### src/rtl/fft_pkg.sv
// Shared definitions for the fft_np datapath: sample layout, frame slot
// addressing and index helpers used by the framer.
package fft_pkg;

    localparam int DEFAULT_SAMPLE_WIDTH = 16;
    localparam int DEFAULT_HALF_WIDTH   = DEFAULT_SAMPLE_WIDTH / 2;

    // Real part sits in the low half, imaginary part in the high half.
    typedef struct packed {
        logic signed [DEFAULT_HALF_WIDTH-1:0] imag;
        logic signed [DEFAULT_HALF_WIDTH-1:0] re;
    } sample_t;

    function automatic int clog2(input int value);
        int result;
        int v;
        result = 0;
        v      = value - 1;
        while (v > 0) begin
            result++;
            v = v >> 1;
        end
        return result;
    endfunction

    function automatic int unsigned bitrev(input int unsigned idx, input int bits);
        int unsigned result;
        result = 0;
        for (int b = 0; b < bits; b++) begin
            result = (result << 1) | ((idx >> b) & 32'd1);
        end
        return result;
    endfunction

    function automatic int slot_offset(input int slot, input int width);
        return slot * width;
    endfunction

endpackage

### src/rtl/fft_np_framer.sv
// Collects a stream of complex samples into N-sample parallel frames for
// fft_np, with one frame of double buffering and start-of-frame resync.
module fft_np_framer
    import fft_pkg::*;
#(
    parameter int N            = 4,
    parameter int SAMPLE_WIDTH = 16,
    parameter int BIT_REV      = 0
) (
    input  logic                      clk,
    input  logic                      arst_n,
    input  logic [SAMPLE_WIDTH-1:0]   s_data_i,
    input  logic                      s_valid_i,
    input  logic                      s_sof_i,
    output logic                      s_ready_o,
    output logic [N*SAMPLE_WIDTH-1:0] frame_o,
    output logic                      frame_valid_o,
    input  logic                      frame_ready_i,
    output logic [15:0]               frame_count_o,
    output logic                      sync_err_o
);

    localparam int CW = (clog2(N) < 1) ? 1 : clog2(N);

    if (N < 2 || (N & (N - 1)) != 0) begin : g_bad_n
        $error("fft_np_framer: N must be a power of two and at least 2");
    end
    if ((SAMPLE_WIDTH % 2) != 0) begin : g_bad_width
        $error("fft_np_framer: SAMPLE_WIDTH must be even");
    end

    typedef logic [SAMPLE_WIDTH-1:0] word_t;

    word_t                      buf_q [N];
    word_t                      buf_d [N];
    logic [CW-1:0]              cnt_q, cnt_d;
    logic                       fill_full_q, fill_full_d;
    logic [N*SAMPLE_WIDTH-1:0]  frame_q, frame_d;
    logic                       frame_valid_q, frame_valid_d;
    logic [15:0]                frame_count_q, frame_count_d;
    logic                       sync_err_q, sync_err_d;
    logic                       s_ready_q, s_ready_d;

    logic                       in_xfer;
    logic                       out_xfer;
    logic                       resync;
    logic                       complete;
    logic [CW-1:0]              widx;
    logic [CW-1:0]              wslot;
    logic [N*SAMPLE_WIDTH-1:0]  frame_fill;

    always_comb begin
        in_xfer  = s_valid_i && s_ready_q;
        out_xfer = frame_valid_q && frame_ready_i;
        resync   = in_xfer && s_sof_i && (cnt_q != '0);
        // A marker always restarts the frame at index 0, discarding any partial fill.
        widx     = (in_xfer && s_sof_i) ? '0 : cnt_q;
        wslot    = (BIT_REV != 0) ? CW'(bitrev(32'(widx), CW)) : widx;
        complete = in_xfer && (widx == CW'(N - 1));

        for (int i = 0; i < N; i++) begin
            buf_d[i] = buf_q[i];
        end
        if (in_xfer) begin
            buf_d[wslot] = s_data_i;
        end

        frame_fill = '0;
        for (int i = 0; i < N; i++) begin
            frame_fill[slot_offset(i, SAMPLE_WIDTH) +: SAMPLE_WIDTH] = buf_d[i];
        end

        cnt_d = cnt_q;
        if (in_xfer) begin
            cnt_d = widx + CW'(1);
        end

        fill_full_d   = fill_full_q;
        frame_d       = frame_q;
        frame_valid_d = frame_valid_q;
        if (fill_full_q) begin
            if (out_xfer) begin
                frame_d     = frame_fill;
                fill_full_d = 1'b0;
            end
        end else if (complete) begin
            if (!frame_valid_q || out_xfer) begin
                frame_d       = frame_fill;
                frame_valid_d = 1'b1;
            end else begin
                fill_full_d = 1'b1;
            end
        end else if (out_xfer) begin
            frame_valid_d = 1'b0;
        end

        s_ready_d     = !fill_full_d;
        sync_err_d    = resync;
        frame_count_d = frame_count_q + 16'(out_xfer);
    end

    always_ff @(posedge clk or negedge arst_n) begin
        if (!arst_n) begin
            for (int i = 0; i < N; i++) begin
                buf_q[i] <= '0;
            end
            cnt_q         <= '0;
            fill_full_q   <= 1'b0;
            frame_q       <= '0;
            frame_valid_q <= 1'b0;
            frame_count_q <= '0;
            sync_err_q    <= 1'b0;
            s_ready_q     <= 1'b1;
        end else begin
            for (int i = 0; i < N; i++) begin
                buf_q[i] <= buf_d[i];
            end
            cnt_q         <= cnt_d;
            fill_full_q   <= fill_full_d;
            frame_q       <= frame_d;
            frame_valid_q <= frame_valid_d;
            frame_count_q <= frame_count_d;
            sync_err_q    <= sync_err_d;
            s_ready_q     <= s_ready_d;
        end
    end

    assign s_ready_o     = s_ready_q;
    assign frame_o       = frame_q;
    assign frame_valid_o = frame_valid_q;
    assign frame_count_o = frame_count_q;
    assign sync_err_o    = sync_err_q;

endmodule

### config.mk
export PLATFORM = asap7
export DESIGN_NAME = fft_np_framer
export DESIGN_NICKNAME = d
export VERILOG_FILES = /design/src/rtl/fft_pkg.sv /design/src/rtl/fft_np_framer.sv
export SDC_FILE = /design/constraint.sdc
export NUM_CORES = 1
export LEC_CHECK = 0
export ABC_AREA = 0
export BUFFER_PORTS_ARGS = -buffer_cell BUFx2_ASAP7_75t_R
export CORE_UTILIZATION = 35
export CORNER = TC
export CTS_BUF_LIST = BUFx4_ASAP7_75t_R
export DETAILED_ROUTE_END_ITERATION = 7
export HOLD_SLACK_MARGIN = 15.0
export PLACE_DENSITY = 0.6
export SLEW_MARGIN = 15
export SYNTH_ARGS = -nofsm -noshare
export SYNTH_HDL_FRONTEND = slang
export SYNTH_SLANG_ARGS = --single-unit
### constraint.sdc
# times in ps, capacitances in fF
create_clock -name clk -period 516 [get_ports clk]
set_input_delay 103.2 -clock clk [delete_from_list [all_inputs] [get_ports clk]]
set_output_delay 103.2 -clock clk [all_outputs]
set_load 1 [all_outputs]
# Word level (Yosys, flattened, before mapping)
# Index checks and enable logic that the tools add are counted.
# op_classes
add_sub_neg	2
magnitude_cmp	2
n_eq_ne	3
muxes	16
bitwise	2
n_reduce_logical	15
# ops
op	count
$mux W64	5
$bwmux W64	1
$demux W16 S2	1
$add A16 B1 Y16	1
$mux W16	1
$reduce_bool A2 Y1	4
$mux W1	7
$logic_and A1 B1 Y1	6
$reduce_and A3 Y1	2
$ne A2 B1 Y1 const B	2
$ge A3 B3 Y1 const B	1
$lt A3 B1 Y1 const B	1
$not A2 Y3	1
$add A2 B1 Y2 const B	1
$eq A2 B2 Y1 const B	1
$logic_not A1 Y1	2
$mux W2	1
$logic_or A1 B1 Y1	1
$not A1 Y1	1
# totals
reg_bits	150
wordCells	51

# Logic depth before layout (Yosys ltp)
# Gate-level depths: netlist (run 1).
# depth
word_depth	13
depth_mapped	8

# Worst setup path before layout (run 1)
# OpenSTA, ideal clock, no wires.
# synth_path
kind	in2reg
startpoint	input port s_valid_i
endpoint	register frame_q[53] (netlist: frame_o[53])
setup_ps	18.8
arrival_time_ps	289.3
required_ps	497.2
path_slack_ps	207.9
cell_stages	8
n_path_buf	3
path_cell_list	INVx2 OR5x1 BUFx6f AO21x1 BUFx6f BUFx4f NAND2x1 OA21x2
# synth_via
elab_chain_cells	13
# synth_lines
item	line	source
from (decl)	fft_np_framer.sv:13	input logic s_valid_i,
$logic_and A1 B1 Y1 (*)	fft_np_framer.sv:53	in_xfer = s_valid_i && s_ready_q;
$logic_and A1 B1 Y1	fft_np_framer.sv:57	widx = (in_xfer && s_sof_i) ? '0 : cnt_q;
$mux W2	fft_np_framer.sv:57	
$not A2 Y3 (implied by the code)	fft_np_framer.sv:65	buf_d[wslot] = s_data_i;
$ge A3 B3 Y1 (implied by the code) / $lt A3 B1 Y1 (equally long branches)	fft_np_framer.sv:65	
$logic_and A1 B1 Y1 (implied by the code)	fft_np_framer.sv:65	
$mux W16 (implied by the code)	fft_np_framer.sv:65	
$demux W16 S2	fft_np_framer.sv:65	
$bwmux W64	fft_np_framer.sv:65	
$mux W64	fft_np_framer.sv:64	if (in_xfer) begin
$mux W64	fft_np_framer.sv:87	if (!frame_valid_q || out_xfer) begin
$mux W64	fft_np_framer.sv:86	end else if (complete) begin
$mux W64	fft_np_framer.sv:81	if (fill_full_q) begin
to (signal assigned)	fft_np_framer.sv:120	frame_q <= frame_d;
to (decl)	fft_np_framer.sv:38	logic [N*SAMPLE_WIDTH-1:0] frame_q, frame_d;
# Every way passes the cells marked *; elsewhere a longest branch is shown, timed or not. The select of a mux whose other input is x is not followed.
# A chain may end at the register's enable or synchronous reset.

# Worst setup path in the final report (run 1)
# layout_path
startpoint	register s_ready_q (netlist: s_ready_o)
endpoint	register frame_q[44] (netlist: frame_o[44])
# layout_via
elab_chain_cells	13
# layout_lines
item	line	source
from (decl)	fft_np_framer.sv:42	logic s_ready_q, s_ready_d;
from (signal assigned)	fft_np_framer.sv:124	s_ready_q <= s_ready_d;
$logic_and A1 B1 Y1 (*)	fft_np_framer.sv:53	
$logic_and A1 B1 Y1	fft_np_framer.sv:57	
$mux W2	fft_np_framer.sv:57	
$not A2 Y3 (implied by the code)	fft_np_framer.sv:65	
$ge A3 B3 Y1 (implied by the code) / $lt A3 B1 Y1 (equally long branches)	fft_np_framer.sv:65	
$logic_and A1 B1 Y1 (implied by the code)	fft_np_framer.sv:65	
$mux W16 (implied by the code)	fft_np_framer.sv:65	
$demux W16 S2	fft_np_framer.sv:65	
$bwmux W64	fft_np_framer.sv:65	
$mux W64	fft_np_framer.sv:64	
$mux W64	fft_np_framer.sv:87	
$mux W64	fft_np_framer.sv:86	
$mux W64	fft_np_framer.sv:81	
# Marks and branches as above.

==> results.py, run 1 <==
metrics = {
    "worst_setup_path": {
        "crit_chain": "OR5x1 > BUFx3 > AOI21x1 > BUFx3 > AO21x2",
        "rr_endpoint": "frame_o[44]",
        "cp.required_ps": 574,
        "worst-path-buf-inv": 2,
        "worstSetupStartpointType": "flop",
        "critPathSlowestCell": "DFFASRHQNx1",
        "crit_top_cell": "BUFx3",
        "max_stage_delay_ps": 80,
        "crit_fanout": 47,
        "r2r_start": "s_ready_o",
        "critPathKind": "reg2reg",
        "rrSetupSlack_ps": 167,
        "arrival_ps": 407,
        "rr_worst_depth": 5,
        "crit_family": "buffers and inverters",
        "critPathLaunch": "s_ready_o",
        "end_kind": "flop",
    },
    "clock_network": {
        "cts_setup_buffers": 0,
        "clock_latency_ps": 77,
        "cts.sinks": 150,
        "tritoncts": "built",
        "h-tree-depth": 4,
        "post_cts_resized": 0,
        "cts_made_buffers": 17,
        "cts_hold_buf": 0,
        "cts.clk_slew.worst_paths_ps": 29,
        "clockRootBuffer": "BUFx4",
        "cts_buffer_depth": 2,
    },
    "synth": {
        "synth_area_leaders": "DFFASRHQNx1 61%, OA21x2 9.2%, NAND2x1 7.7%",
        "synth_top_cell_area_share_pct": 60.8,
        "syn_avg_cell_area_um2": 0.161,
        "synth_cell_types": 23,
        "ys_ff_latch": 150,
        "netlist_instances": 581,
        "synthArstFlopShare_pct": 100,
        "synth_warnings": 1,
        "seq_area_frac_synth_pct": 60.8,
        "synth_area_leader_cell": "DFFASRHQNx1",
        "synth_area_um2": 93.6,
        "synth_flop_cell": "DFFASRHQNx1",
    },
    "place": {
        "port_buffers": 103,
        "gp_congestion": 0.518,
        "dpl.hpwl_mm": 1.20,
        "placed_cells": 932,
    },
    "power": {
        "ir_drop_mv": 4.56,
        "swShare_pct": 33.5,
        "p_per_area_nw_per_um2": 13400,
        "p_seq_share_pct": 42.5,
        "clock_power_share_pct": 14.8,
        "p_sw_uw": 512,
        "power.internal_mw": 1.01,
        "leakage_nw": 69.4,
        "p_comb_share_pct": 42.6,
    },
    "sta": {
        "drv_slew": 0,
        "fin_setup_tns_ps": 0,
        "post-route-min-period_ps": 349,
        "final_hold_viol_count": 0,
        "finalSetupViolCount": 0,
        "tightest_slew_ps": 229,
        "rsz0062_at_grt": "no",
        "timing.fmax_ghz": 2.87,
        "final.setup_skew_ps": 6.86,
        "fin_crit_sh_pct": 67.6,
        "whs_ps": 51.5,
        "slew_headroom_pct": 28.4,
    },
    "die": {
        "die_w_um": 18.4,
        "initial_utilization_pct": 35.4,
        "core-area_um2": 264,
        "die-height_um": 18.4,
        "pin_count": 104,
        "rows": 60,
        "die_area_um2": 337,
    },
    "status": {
        "status": "finished, final reports clean",
    },
    "route": {
        "m3WireLength_um": 857,
        "drt_iter0_drc": 75,
        "drtPass1Iterations": 3,
        "routedWlPerCell_um": 1.85,
        "via_count": 5803,
        "ant_nets": 0,
        "m4_length_um": 139,
        "drt-m2-wl_um": 756,
        "post_drt_via_cell_ratio": 6.02,
        "routed_wl_mm": 1.78,
        "drc_errors": 0,
    },
    "grt": {
        "grt_usage_pct": 6.50,
        "grt_pass1_wl_mm": 2.81,
        "grt_pass1_vias": 5267,
        "grt_remaining_overflow": 0,
        "grt_max_degree": 81,
    },
    "finish": {
        "diodes": 0,
        "finalNetCount": 852,
        "num-fill-cells": 1365,
        "area_delta_synth_final_pct": 21.9,
        "final_cell_mix": "150 x DFFASRHQNx1, 150 x TIEHIx1, 102 x BUFx2, 88 x INVx1, 84 x OA21x2",
        "fin_cells": 964,
        "drive_gt1_share_pct": 36.0,
    },
    "run": {
        "drv_cap": 0,
    },
    "worst_hold_path": {
        "whs_path_depth": 3,
        "min-delay-start": "frame_ready_i",
        "hold_end": "frame_valid_o",
        "hold_path.class": "in2reg",
    },
}
metrics by stage:
step | setup WS [ps] | util (%) | instance area [um2] | total power, mW
2_1_floorplan | 208 | - | 100 | 1.18
3_3_place_gp | 119 | 41.4 | 109 | 1.31
3_5_place_dp | 119 | 41.4 | 109 | 1.32
4_1_cts | 162 | 43.2 | 114 | 1.54
5_1_grt | 153 | 43.2 | 114 | 1.59
6_report | 167 | 43.2 | 114 | 1.53
Yosys cell counts (all sizes together) (2+ instances only):
library cell  instances
OR3                  10
INV                  89
AO21                 50
AOI21                 2
XNOR2                14
BUF                  30
DFFASRHQN           150
OAI21                 4
AND2                 52
OR4                   5
OR5                   4
NAND2                82
OA21                 84
worst max-delay path by stage:
stage	end	cells past startpoint
2_1_floorplan	frame_o[53]	8
3_5_place_dp	frame_o[44]	7
6_report	frame_o[44]	5
4_1_cts	frame_o[44]	5
5_1_grt	frame_o[42]	5
3_3_place_gp	frame_o[44]	7
power groups by stage:
stage               Combinational (mW)  Sequential (mW)  Clock, mW
global placement                 0.653            0.661          0
floorplan                        0.529            0.653          0
finish                           0.650            0.649      0.226
detailed placement               0.658            0.661          0
global route                     0.691            0.658      0.242
CTS                              0.660            0.650      0.232
cells by family (layout without fill, tap and decap cells):
family / count (synthesis) / count (layout) / share of synthesized area, %
buffers and inverters: 119 / 233 / 7.20
AO/OA/AOI/OAI: 141 / 141 / 14.8
AND/OR/NAND/NOR: 156 / 156 / 14.8
flip-flops: 150 / 150 / 60.8
other: 1 / 150 / 0.0467
XOR/XNOR: 14 / 14 / 2.40
routing by layer:
metal  vias up  global-route usage [%]  part of all wire (%)
M1        2159                       -                     -
M2        3319                    15.9                    42
M3         275                    12.4                    48
M4          50                    2.41                   7.8
M5           0                    1.36                   1.7
M6           0                       0                     0
M7           -                       0                     0
worst reg2reg max path, stage delays in order, from the launching register on:
cell and delay (ps):
DFFASRHQNx1 80, OR5x1 57, BUFx3 50, AOI21x1 27
BUFx3 67, AO21x2 50
state kept, by name (all words and copies together), names as in the netlist:
name           count
frame_o           64
buf_q             64
frame_valid_o      1
frame_count_o     16
fill_full_q        1
cnt_q              2
sync_err_o         1
s_ready_o          1
layout make-up:
class                           instances  area (um2)  area share [%]
Clock buffer                           17        1.74            1.52
Clock inverter                         15        3.08            2.70
Inverter                               89        3.91            3.42
Multi-Input combinational cell        311        29.9            26.2
Sequential cell                       150        56.9            49.8
Tap cell                              120        3.50            3.07
Tie cell                              150        6.56            5.75
Timing Repair Buffer                  112        8.50            7.45
Note: power is estimated with default switching activity, not from simulation.
==> inputs of run 2 (changes only) <==
--- a/config.mk
+++ b/config.mk
@@ -5,14 +5,14 @@
 export SDC_FILE = /design/constraint.sdc
 export NUM_CORES = 1
 export LEC_CHECK = 0
-export ABC_AREA = 0
+export ABC_AREA = 1
 export BUFFER_PORTS_ARGS = -buffer_cell BUFx2_ASAP7_75t_R
 export CORE_UTILIZATION = 35
 export CORNER = TC
 export CTS_BUF_LIST = BUFx4_ASAP7_75t_R
 export DETAILED_ROUTE_END_ITERATION = 7
 export HOLD_SLACK_MARGIN = 15.0
-export PLACE_DENSITY = 0.6
+export PLACE_DENSITY = 0.61
 export SLEW_MARGIN = 15
 export SYNTH_ARGS = -nofsm -noshare
 export SYNTH_HDL_FRONTEND = slang
==> constraint.sdc (replaced) <==
# times in ps, capacitances in fF
create_clock -name clk -period 300 [get_ports clk]
set_input_delay 60 -clock clk [delete_from_list [all_inputs] [get_ports clk]]
set_output_delay 60 -clock clk [all_outputs]
set_load 1 [all_outputs]
==> run 2 against run 1 <==
  * Combinational power rose by 37%
  * Critical path type unchanged
  * First-iteration DRC count rose by 96%
  * Count of clock-buffer cells in the layout did not move
  * Register-to-register slack got worse by 150 ps
  * Die area rose by 20%
==> results.py, run 2 <==
metrics = {
    "status": {
        "status": "finished, final reports clean",
    },
    "place": {
        "place_area_um2": 132,
        "gp_congestion": 0.531,
        "pre_cts_ws_ps": 20.9,
        "port_buffers": 103,
        "dpl.hpwl_mm": 1.69,
    },
    "finish": {
        "area_delta_synth_final_pct": 19.3,
        "diodes": 0,
        "fin_util_pct": 42.7,
        "drive_gt1_share_pct": 18.3,
        "final_cell_mix": "182 x OAI21x1, 178 x INVx1, 150 x DFFASRHQNx1, 150 x TIEHIx1, 106 x BUFx2",
        "postLayoutCellArea_um2": 138,
        "layout_commonest_cell": "OAI21x1",
        "num-fill-cells": 1667,
        "finalNetCount": 1068,
    },
    "die": {
        "pin_count": 104,
        "die_w_um": 20.1,
        "die-height_um": 20.1,
        "rows": 66,
        "initial_utilization_pct": 35.7,
        "die_area_um2": 406,
        "core-area_um2": 322,
    },
    "sta": {
        "slew_headroom_pct": 58.5,
        "final_hold_viol_count": 0,
        "tightest_slew_ps": 133,
        "timing.fmax_ghz": 3.47,
        "fin_crit_sh_pct": 96.0,
        "drv_slew": 0,
        "fin_ws_ps": 12.1,
        "rsz0062_at_grt": "no",
        "finalSetupViolCount": 0,
        "final.setup_skew_ps": 6.33,
        "post-route-min-period_ps": 288,
        "fin_setup_tns_ps": 0,
    },
    "worst_hold_path": {
        "hold_end": "buf_q[53]",
        "min-delay-start": "s_data_i[5]",
        "whs_path_depth": 3,
        "hold_path.class": "in2reg",
    },
    "worst_setup_path": {
        "end_kind": "flop",
        "critPathKind": "reg2reg",
        "arrival_ps": 347,
        "max_stage_delay_ps": 79,
        "crit_family": "flip-flops",
        "path_depth": 7,
        "rrSetupSlack_ps": 12,
        "worst-path-buf-inv": 2,
        "crit_top_cell": "OAI21x1",
        "critPathLaunch": "cnt_q[0]",
        "crit_fanout": 40,
        "rr_worst_depth": 7,
        "critPathSlowestCell": "DFFASRHQNx1",
        "cp.required_ps": 359,
        "rr_endpoint": "frame_o[28]",
        "crit_chain": "NOR2x1 > INVx1 > NOR2x2 > AOI21x1 > BUFx10 > OAI21x1 > OAI21x1",
        "worstSetupStartpointType": "flop",
        "r2r_start": "cnt_q[0]",
    },
    "synth": {
        "ys_top_cells_by_count": "182 x OAI21x1, 178 x INVx1, 150 x DFFASRHQNx1",
        "synth_area_um2": 115,
        "seq_area_frac_synth_pct": 49.4,
        "synth_warnings": 1,
        "syn_avg_cell_area_um2": 0.147,
        "synthArstFlopShare_pct": 100,
        "synth_flop_cell": "DFFASRHQNx1",
        "synth_cell_types": 27,
        "synth_area_leader_cell": "DFFASRHQNx1",
        "synth.most_common_cell": "OAI21x1",
        "netlist_instances": 784,
        "ys_ff_latch": 150,
        "synth_top_cell_area_share_pct": 49.4,
        "synth_area_leaders": "DFFASRHQNx1 49%, OAI21x1 18%, INVx1 6.8%",
    },
    "power": {
        "p_per_area_nw_per_um2": 16300,
        "leakage_nw": 81.6,
        "power_mw": 2.24,
        "ir_drop_mv": 3.76,
    },
    "grt": {
        "grt_remaining_overflow": 0,
        "grt_pass1_wl_mm": 3.78,
        "grt_pass1_vias": 6981,
        "grt_usage_pct": 7.42,
        "grt_max_degree": 66,
    },
    "clock_network": {
        "clockRootBuffer": "BUFx4",
        "cts_setup_buffers": 0,
        "cts.clk_slew.worst_paths_ps": 31,
        "cts_buffer_depth": 2,
        "cts_made_buffers": 17,
        "h-tree-depth": 4,
        "cts.sinks": 150,
        "tritoncts": "built",
        "cts_hold_buf": 4,
        "post_cts_resized": 0,
        "clock_latency_ps": 80,
    },
    "route": {
        "routedWlPerCell_um": 2.02,
        "via_count": 7557,
        "post_drt_via_cell_ratio": 6.34,
        "drt_iter0_drc": 147,
        "drc_errors": 0,
        "routed_wl_mm": 2.40,
        "drtPass1Iterations": 5,
        "ant_nets": 0,
    },
    "run": {
        "drv_cap": 0,
    },
}
==> run 2: changes by cell type after synthesis, sizes merged, moves of 47 or more <==
| cell | before | now |
|---|---|---|
| NOR2 | 1 | 55 |
| AO21 | 50 | 3 |
| INV | 89 | 183 |
| OAI21 | 4 | 182 |
| AND2 | 52 | 3 |
| OA21 | 84 | 3 |
==> run 2: stage by stage <==
step	instances	hold slack (ps)
6_report	1192	21.5
5_1_grt	1192	18.1
4_1_cts	1192	18.4
3_5_place_dp	1156	64.7
3_3_place_gp	1156	64.4
2_1_floorplan	933	33.3
==> run 2: layer usage <==
layer  GRT usage, %  vias to the layer above  wire [um]
M7                0                        -          0
M2             17.7                     4340        964
M1                -                     2775          -
M6                0                        0          0
M4             2.01                       80        178
M5             1.93                        0         72
M3             14.7                      362       1190
==> run 2: tightest hold or removal path: stages <==
cell,delay [ps]
BUFx2,15
INVx1,25
OAI21x1,17
==> run 2: layout make-up <==
cell class	instances	area [um2]	area share (%)
Multi-Input combinational cell	409	46.2	33.6
Clock buffer	17	1.74	1.26
Tap cell	132	3.85	2.80
Timing Repair Buffer	136	11.0	8.01
Inverter	183	8.14	5.92
Sequential cell	150	56.9	41.4
Clock inverter	15	3.13	2.28
Tie cell	150	6.56	4.77
==> run 2: kinds of logic (layout without fill, tap and decap cells) <==
family | Yosys count | after routing | synth area share, %
buffers and inverters | 224 | 351 | 10.5
AND/OR/NAND/NOR | 190 | 190 | 17.8
other | 1 | 150 | 0.0380
XOR/XNOR | 7 | 7 | 0.974
AO/OA/AOI/OAI | 212 | 212 | 21.4
flip-flops | 150 | 150 | 49.4
==> run 2: worst max-delay path by stage <==
stage / end / slack (ps)
after floorplan: frame_o[52] / 15
after global placement: frame_o[27] / 24
after detailed placement: frame_o[13] / 21
after CTS: frame_count_o[5] / 15
final: frame_o[28] / 12
after global routing: frame_o[9] / 5
==> run 2: where the power goes <==
part           internal, mW  switching, mW
clock                 0.136          0.264
combinational         0.342          0.548
sequential            0.864         0.0892
total                  1.34          0.902
==> inputs of run 3 (changes only) <==
--- a/config.mk
+++ b/config.mk
@@ -5,14 +5,13 @@
 export SDC_FILE = /design/constraint.sdc
 export NUM_CORES = 1
 export LEC_CHECK = 0
-export ABC_AREA = 1
 export BUFFER_PORTS_ARGS = -buffer_cell BUFx2_ASAP7_75t_R
 export CORE_UTILIZATION = 35
 export CORNER = TC
 export CTS_BUF_LIST = BUFx4_ASAP7_75t_R
 export DETAILED_ROUTE_END_ITERATION = 7
 export HOLD_SLACK_MARGIN = 15.0
-export PLACE_DENSITY = 0.61
+export PLACE_DENSITY = 0.62
 export SLEW_MARGIN = 15
 export SYNTH_ARGS = -nofsm -noshare
 export SYNTH_HDL_FRONTEND = slang
==> run 3 against run 2 <==
  * Utilization is 1.2 points higher
  * Critical path depth is 2 lower
  * First-iteration DRC count is 24% lower
  * Global-route usage is 0.81 points lower
  * Clock skew is 1.1 ps lower
  * Sequential power is 16% higher
  * Fmax is 1.2% lower
  * Critical path type unchanged
  * Largest cell class unchanged
==> results.py, run 3 (synthesis results as in run 1) <==
metrics = {
    "worst_setup_path": {
        "cp.required_ps": 370,
        "max_stage_delay_ps": 82,
        "end_kind": "flop",
        "crit_fanout": 39,
        "crit_family": "simple AND/OR/NAND/NOR gates",
        "crit_top_cell": "AO21x2",
        "arrival_ps": 361,
        "rr_worst_depth": 5,
        "path_depth": 5,
        "critPathSlowestCell": "DFFASRHQNx1",
        "worstSetupStartpointType": "flop",
        "worst-path-buf-inv": 1,
        "crit_chain": "OR5x1 > AO21x2 > BUFx10 > AND2x2 > AO21x2",
        "critPathKind": "reg2reg",
    },
    "route": {
        "routed_wl_mm": 1.79,
        "via_count": 5892,
        "drtPass1Iterations": 3,
        "drc_errors": 0,
        "ant_nets": 0,
        "post_drt_via_cell_ratio": 5.91,
        "drt_iter0_drc": 112,
        "routedWlPerCell_um": 1.80,
    },
    "sta": {
        "fin_crit_sh_pct": 97.1,
        "post-route-min-period_ps": 291,
        "slew_headroom_pct": 61.0,
        "rsz0062_at_grt": "no",
        "tightest_slew_ps": 125,
        "final_hold_viol_count": 0,
        "fin_setup_tns_ps": 0,
        "timing.fmax_ghz": 3.43,
        "final.setup_skew_ps": 5.24,
        "drv_slew": 0,
        "whs_ps": 27.9,
        "finalSetupViolCount": 0,
    },
    "die": {
        "rows": 60,
        "die_w_um": 18.4,
        "die_area_um2": 337,
        "pin_count": 104,
        "die-height_um": 18.4,
        "core-area_um2": 264,
        "initial_utilization_pct": 35.4,
    },
    "clock_network": {
        "cts.clk_slew.worst_paths_ps": 25,
        "h-tree-depth": 4,
        "cts_hold_buf": 19,
        "clock_latency_ps": 75,
        "cts_buffer_depth": 2,
        "cts_setup_buffers": 0,
        "tritoncts": "built",
        "cts.sinks": 150,
        "clockRootBuffer": "BUFx4",
        "cts_made_buffers": 17,
        "post_cts_resized": 0,
    },
    "grt": {
        "grt_pass1_vias": 5344,
        "grt_pass1_wl_mm": 2.86,
        "grt_usage_pct": 6.61,
        "grt_max_degree": 46,
        "grt_remaining_overflow": 0,
    },
    "power": {
        "ir_drop_mv": 7.18,
        "leakage_nw": 74.4,
        "p_per_area_nw_per_um2": 22700,
    },
    "place": {
        "port_buffers": 103,
        "dpl.hpwl_mm": 1.28,
        "gp_congestion": 0.513,
    },
    "finish": {
        "finalNetCount": 885,
        "diodes": 0,
        "final_cell_mix": "150 x DFFASRHQNx1, 150 x TIEHIx1, 123 x BUFx2, 88 x INVx1, 84 x OA21x2",
        "area_delta_synth_final_pct": 23.9,
        "drive_gt1_share_pct": 38.4,
    },
    "status": {
        "status": "finished, final reports clean",
    },
    "worst_hold_path": {
        "hold_path.class": "in2reg",
        "whs_path_depth": 4,
    },
    "run": {
        "drv_cap": 0,
    },
}
run 3: area by class of cell:
class / count / area [um2]
clock buffer: 20 / 2.04
clock inverter: 12 / 1.18
inverter: 89 / 3.91
timing repair buffer: 145 / 12.0
sequential: 150 / 56.9
tie: 150 / 6.56
multi-input combinational: 311 / 29.9
tap: 120 / 3.50
fill: 1381 / 148
run 3: per-stage QoR:
| stage | util (%) | setup slack (ps) | power [mW] | cells | cell area, um2 |
|---|---|---|---|---|---|
| floorplan | - | 25.9 | 2.03 | 730 | 100 |
| global placement | 42.1 | 10.0 | 2.30 | 944 | 111 |
| detailed placement | 42.1 | 6.66 | 2.30 | 944 | 111 |
| CTS | 43.8 | 11.1 | 2.66 | 995 | 116 |
| global route | 43.9 | 1.66 | 2.74 | 997 | 116 |
| finish | 43.9 | 8.66 | 2.63 | 997 | 116 |
run 3: worst min-delay path, cell delays in order:
cell	delay [ps]
BUFx2	13
BUFx2	20
AO21x1	19
OAI21x1	8
run 3: report_power, final:
part | switching (mW) | internal (mW)
logic | 0.513 | 0.654
clock network | 0.217 | 0.136
registers | 0.119 | 0.989
run 3: final timing paths:
path / startpoint / to / slack, ps
max: cnt_q[1] / frame_o[44] / 9
max reg2reg: cnt_q[1] / frame_o[44] / 9
min in group asynchronous: arst_n / s_ready_o / 33
min reg2reg: buf_q[41] / buf_q[41] / 66
max in group asynchronous: arst_n / fill_full_q / 182
min: frame_ready_i / frame_valid_o / 28
run 3: per-layer routing:
metal | up-vias | part of all wire [%] | global-route usage, % | wire [um]
M1 | 2225 | - | - | -
M2 | 3348 | 43 | 15.8 | 768
M3 | 262 | 48 | 13.0 | 866
M4 | 57 | 6.5 | 2.19 | 116
M5 | 0 | 2.3 | 1.54 | 42
M6 | 0 | 0 | 0 | 0
M7 | - | 0 | 0 | 0
